===== config.mk =====
export PLATFORM = ihp-sg13g2
export DESIGN_NAME = xip_ahbl_ctrl
export DESIGN_NICKNAME = d
export VERILOG_FILES = /design/src/rtl/xip_pkg.sv /design/src/rtl/xip_perf_cnt.sv /design/src/rtl/xip_ahbl_ctrl.sv
export SDC_FILE = /design/constraint.sdc
export NUM_CORES = 1
export LEC_CHECK = 0
export ABC_AREA = 1
export BUFFER_PORTS_ARGS = -buffer_cell sg13g2_buf_2
export CAP_MARGIN = 20
export CORE_MARGIN = 20
export CORE_UTILIZATION = 40
export DETAILED_ROUTE_END_ITERATION = 7
export PLACE_DENSITY = 0.82
export SLEW_MARGIN = 5
export SYNTH_ARGS = -nofsm -noshare
export SYNTH_HDL_FRONTEND = slang
export SYNTH_SLANG_ARGS = --single-unit

===== constraint.sdc =====
create_clock -name clk -period 0.9 [get_ports clk]
set_input_delay 0 -clock clk [delete_from_list [all_inputs] [get_ports clk]]
set_output_delay 0 -clock clk [all_outputs]
set_load 0.005 [all_outputs]

===== src/rtl/xip_pkg.sv =====
// rtl/xip_pkg.sv - shared FSM state encoding and AHB-Lite constants for the XIP front end
package xip_pkg;

   typedef enum logic [2:0] {
      ST_IDLE = 3'd0,
      ST_HIT  = 3'd1,
      ST_REQ  = 3'd2,
      ST_WAIT = 3'd3,
      ST_FILL = 3'd4,
      ST_DONE = 3'd5,
      ST_ERR1 = 3'd6,
      ST_ERR2 = 3'd7
   } xip_state_t;

   localparam logic [1:0] HTRANS_IDLE   = 2'b00;
   localparam logic [1:0] HTRANS_BUSY   = 2'b01;
   localparam logic [1:0] HTRANS_NONSEQ = 2'b10;
   localparam logic [1:0] HTRANS_SEQ    = 2'b11;

   localparam logic HRESP_OKAY  = 1'b0;
   localparam logic HRESP_ERROR = 1'b1;

   // NONSEQ and SEQ both carry bit 1; IDLE and BUSY never start a transfer
   function automatic logic is_valid_xfer(input logic sel, input logic [1:0] trans, input logic ready);
      return sel & trans[1] & ready;
   endfunction

endpackage


===== src/rtl/xip_perf_cnt.sv =====
// rtl/xip_perf_cnt.sv - free-running 32-bit hit/miss counters for the XIP front end
module xip_perf_cnt (
   input  logic        clk,
   input  logic        rst,
   input  logic        i_hit_inc,
   input  logic        i_miss_inc,
   output logic [31:0] o_hit_cnt,
   output logic [31:0] o_miss_cnt
);

   logic [31:0] r_hit_cnt;
   logic [31:0] r_miss_cnt;

   always_ff @(posedge clk) begin
      if (rst) begin
         r_hit_cnt  <= 32'd0;
         r_miss_cnt <= 32'd0;
      end else begin
         if (i_hit_inc)
            r_hit_cnt <= r_hit_cnt + 32'd1;
         if (i_miss_inc)
            r_miss_cnt <= r_miss_cnt + 32'd1;
      end
   end

   assign o_hit_cnt  = r_hit_cnt;
   assign o_miss_cnt = r_miss_cnt;

endmodule


===== src/rtl/xip_ahbl_ctrl.sv =====
// rtl/xip_ahbl_ctrl.sv - AHB-Lite read-only XIP slave: zero-wait cache hits, line refill on miss
// Optional hit/miss counters under XIP_AHBL_CTRL_PERF_CNT_EN.
module xip_ahbl_ctrl
   import xip_pkg::*;
#(
   parameter int LINE_SIZE = 16
) (
   input  logic        clk,
   input  logic        rst,
   input  logic        HSEL,
   input  logic [1:0]  HTRANS,
   input  logic [31:0] HADDR,
   input  logic        HWRITE,
   input  logic [2:0]  HSIZE,
   input  logic        HREADY,
   output logic        HREADYOUT,
   output logic        HRESP,
   output logic [31:0] HRDATA,
   output logic [23:0] cache_a,
   output logic [23:0] cache_a_h,
   input  logic        cache_hit,
   input  logic [31:0] cache_do,
   output logic        cache_wr,
   output logic [23:0] fr_addr,
   output logic        fr_rd,
`ifdef XIP_AHBL_CTRL_PERF_CNT_EN
   output logic [31:0] hit_cnt,
   output logic [31:0] miss_cnt,
`endif
   input  logic        fr_done
);

   localparam int OFF_WIDTH = $clog2(LINE_SIZE);

   xip_state_t  r_state;
   xip_state_t  w_next;
   logic [23:0] r_addr_q;
   logic        r_hit_q;
   logic        r_wr_q;
   logic        w_valid;
   logic        w_decode;

   assign w_valid  = is_valid_xfer(HSEL, HTRANS, HREADY);
   // Only states that present HREADYOUT=1 without an error own the overlapping address phase
   assign w_decode = (r_state == ST_IDLE) || (r_state == ST_HIT) || (r_state == ST_DONE);

   always_ff @(posedge clk) begin
      if (rst)
         r_state <= ST_IDLE;
      else
         r_state <= w_next;
   end

   always_ff @(posedge clk) begin
      if (rst) begin
         r_addr_q <= 24'd0;
         r_hit_q  <= 1'b0;
         r_wr_q   <= 1'b0;
      end else if (w_valid && w_decode) begin
         r_addr_q <= HADDR[23:0];
         r_hit_q  <= cache_hit;
         r_wr_q   <= HWRITE;
      end
   end

   always_comb begin
      w_next = r_state;
      case (r_state)
         ST_IDLE, ST_HIT, ST_DONE: begin
            if (w_valid)
               w_next = HWRITE ? ST_ERR1 : (cache_hit ? ST_HIT : ST_REQ);
            else
               w_next = ST_IDLE;
         end
         ST_REQ:  w_next = ST_WAIT;
         ST_WAIT: w_next = fr_done ? ST_FILL : ST_WAIT;
         ST_FILL: w_next = ST_DONE;
         ST_ERR1: w_next = ST_ERR2;
         ST_ERR2: w_next = ST_IDLE;
         default: w_next = ST_IDLE;
      endcase
   end

   always_comb begin
      HREADYOUT = 1'b1;
      HRESP     = HRESP_OKAY;
      fr_rd     = 1'b0;
      cache_wr  = 1'b0;
      case (r_state)
         ST_REQ: begin
            HREADYOUT = 1'b0;
            fr_rd     = 1'b1;
         end
         ST_WAIT: HREADYOUT = 1'b0;
         ST_FILL: begin
            HREADYOUT = 1'b0;
            cache_wr  = 1'b1;
         end
         ST_ERR1: begin
            HREADYOUT = 1'b0;
            HRESP     = HRESP_ERROR;
         end
         ST_ERR2: HRESP = HRESP_ERROR;
         default: ;
      endcase
   end

   assign HRDATA    = cache_do;
   assign cache_a   = r_addr_q;
   assign cache_a_h = HADDR[23:0];
   assign fr_addr   = {r_addr_q[23:OFF_WIDTH], {OFF_WIDTH{1'b0}}};

   // Captured hit/write flags are kept for observability of the last accepted transfer
   logic w_unused;
   assign w_unused = ^{HADDR[31:24], HSIZE, r_hit_q, r_wr_q};

`ifdef XIP_AHBL_CTRL_PERF_CNT_EN
   xip_perf_cnt u_perf_cnt (
      .clk        (clk),
      .rst        (rst),
      .i_hit_inc  (w_next == ST_HIT),
      .i_miss_inc (w_next == ST_REQ),
      .o_hit_cnt  (hit_cnt),
      .o_miss_cnt (miss_cnt)
   );
`endif

endmodule


==> impl_metrics.toml <==
[critical_path]
startpoint = "r_state[0]$_SDFF_PP0_"
crit_slowest_cell = "dfrbpq_1"
slowest_delay_ps = 230
reg2reg_depth = 6
critical_path_class = "register to register"
r2r_start = "r_state[0]$_SDFF_PP0_"
end_kind = "register"
start_kind = "register"
rrSetupSlack_ps = 60
required_ps = 970
cp_max_fo = 7
cp.arrival_ps = 920
path_cells = "nor2b_2, nor3_2, buf_4, buf_8, nor2_2, nor2_1"
r2r_end = "cache_a[8]$_SDFFE_PP0P_"

[placed_design]
place_hpwl_um = 6540
dp.cells = 330
dpl-instance-area_um2 = 3890
place_congestion = 0.577
post-place-ws_ps = -27.3
io_buffers = 103

[grt]
grt_remaining_overflow = 0
antenna_found_initial = 0
grt_pass1_vias = 1610
grt_max_degree = 9
grt_first_pass_wirelength_um = 11400
grt_usage = 0.0616

[sta]
fmax_ghz = 1.18
rsz0062_at_grt = "true"
worst_slew_pin_slew_ps = 178
min_period_ps = 845
whs_ps = 0.00408
hold_viol = 0
fin_crit_sh = 0.938
setup_tns_ps = 0
setup_viol = 0
clock_skew_ps = 3.82
drv_fanout = 0
slew_violations = 0
worst_slack_ps = 55.5
slew_headroom = 0.929

[cts]
cts_sinks = 27
clk_pin_slew_ps = 50
root_buffer = "buf_4"
clk_path_buf_depth = 2
ctsHtreeMaxLevel = 2
cts_tree = "built"
insertion_delay_ps = 200
cts_buffers = 5

[drt]
ant_nets = 0
drc = 0
wl_metal2_um = 4740
viasPerCell = 4.57
wl_per_cell_um = 22.6
drtIter0Drc = 72
route.metal4.wl_um = 129
drtPass1Iterations = 4
wl_metal3_um = 2910
highest_layer = "Metal4"
routed_wl_um = 7780
vias = 1578

[pwr]
p_int_mw = 2.11
power.density_nw_per_um2 = 630
power_mw = 2.57
comb_power_share = 0.154
power_frac_clock = 0.175
ir_drop_uv = 4870
power_frac_seq = 0.670
netSwitchingPower_mw = 0.466
swShare = 0.181
p_leak_nw = 254

[min_path]
holdPathStages = 0
hold_class = "input pin to primary output"
whs_endpoint = "HRDATA[14]"
hp-start = "cache_do[14]"

[logic_synthesis]
postSynthAreaPerCell_um2 = 12.2
synth_cell_type_count = 19
synth.ff_latch_count = 27
yosys.area.top_type = "dfrbpq_1"
netlist.area_leader.share = 0.404
synth_common_cells = "buf_1 (82), nor2_1 (31), inv_1 (30), nand2_1 (28)"
yosysMostFrequentCell = "buf_1"
synth_area_leaders = "dfrbpq_1 (40%), buf_1 (18%), nand3_1 (7.5%), nor2_2 (7.0%), nor2_1 (6.9%)"
syn_area_um2 = 3270
syn_inst = 268
ys_seq_area_frac = 0.404
yosys_warnings = 1
synthFlopType = "dfrbpq_1"

[layout]
fillers = 493
finalNonFillerCells = 345
nNetsFinal = 422
areaGrowthSynthToFinish_pct = 24.7
multi_input_area_um2 = 1030
antenna_cells = 0
fin_util = 0.520
layout-drive-gt1-share = 0.432
design_area_um2 = 4080
layout.area.seq_um2 = 1320

[floorplan]
die-area_um2 = 17000
start_util = 0.417
core-area_um2 = 7850
fp-row-count = 23
die_w_um = 130
io_pins = 184
die_y_um = 130
well_tap_count = 0

[flow_run]
drv_cap = 0

[outcome]
status = "finished clean"
[sequential cells by signal, summed over array words and instances (netlist names)]
signal,cells
cache_a,24
r_state,3
[layer usage]
metal / track usage / vias up
Metal5: 0 / -
Metal4: 0.00165 / 0
Metal3: 0.0844 / 31
Metal2: 0.172 / 674
Metal1: - / 873
[logic make-up after synthesis]
group | Yosys count | synth area share
DFF | 27 | 0.404
buffers and inverters | 120 | 0.278
and+or+nand+nor | 115 | 0.302
other | 2 | 0.00443
AOI/OAI and AO/OA | 4 | 0.0111
[how the worst max path moves through the flow]
stage	end	slack (ps)	cells after the start
after detailed placement	cache_a[8]$_SDFFE_PP0P_	-30	6
after global routing	cache_a[8]$_SDFFE_PP0P_	-20	6
after floorplan	cache_a[10]$_SDFFE_PP0P_	70	6
after global placement	cache_a[8]$_SDFFE_PP0P_	40	6
after CTS	cache_a[16]$_SDFFE_PP0P_	9	8
final	cache_a[8]$_SDFFE_PP0P_	60	6
[power by group through the flow]
| stage | combinational [mW] | clock (mW) | sequential [mW] |
|---|---|---|---|
| 2_1_floorplan | 0.246 | 0 | 1.74 |
| 4_1_cts | 0.390 | 0.478 | 1.72 |
| 5_1_grt | 0.444 | 0.518 | 1.73 |
| 3_5_place_dp | 0.383 | 0 | 1.75 |
| 3_3_place_gp | 0.376 | 0 | 1.74 |
| 6_report | 0.397 | 0.451 | 1.72 |
[critical path, delay by kind of cell, from the launching register on]
kind	cells	cell delay [ps]
buffers and inverters	2	230
DFF	1	230
and+or+nand+nor	4	280
[layout make-up]
| type | instances | share of cell area |
|---|---|---|
| Clock buffer | 5 | 0.0178 |
| Clock inverter | 1 | 0.00133 |
| Inverter | 31 | 0.0440 |
| Multi-Input combinational cell | 119 | 0.252 |
| Sequential cell | 27 | 0.324 |
| Tie cell | 31 | 0.0551 |
| Timing Repair Buffer | 131 | 0.305 |
[timing repair]
item,in CTS,in global routing
gates resized for setup,2,7
endpoints found under the hold margin,3,0
gates cloned,0,0
endpoints found under the setup margin,15,20
hold buffers,2,0
setup buffers,0,7
[placed cells by master, fill, tap and decap left out, drive strengths merged]
cell         netlist  final
dlygate4sd3        0      2
nand3             27     27
nor3               2      2
nor2              52     52
buf               89    134
a21oi              4      4
nor2b              4      4
inv               31     32
nand2             30     30
tielo              1      4
dfrbpq            27     27
tiehi              1     27
Power figures use the tool's default switching activity.
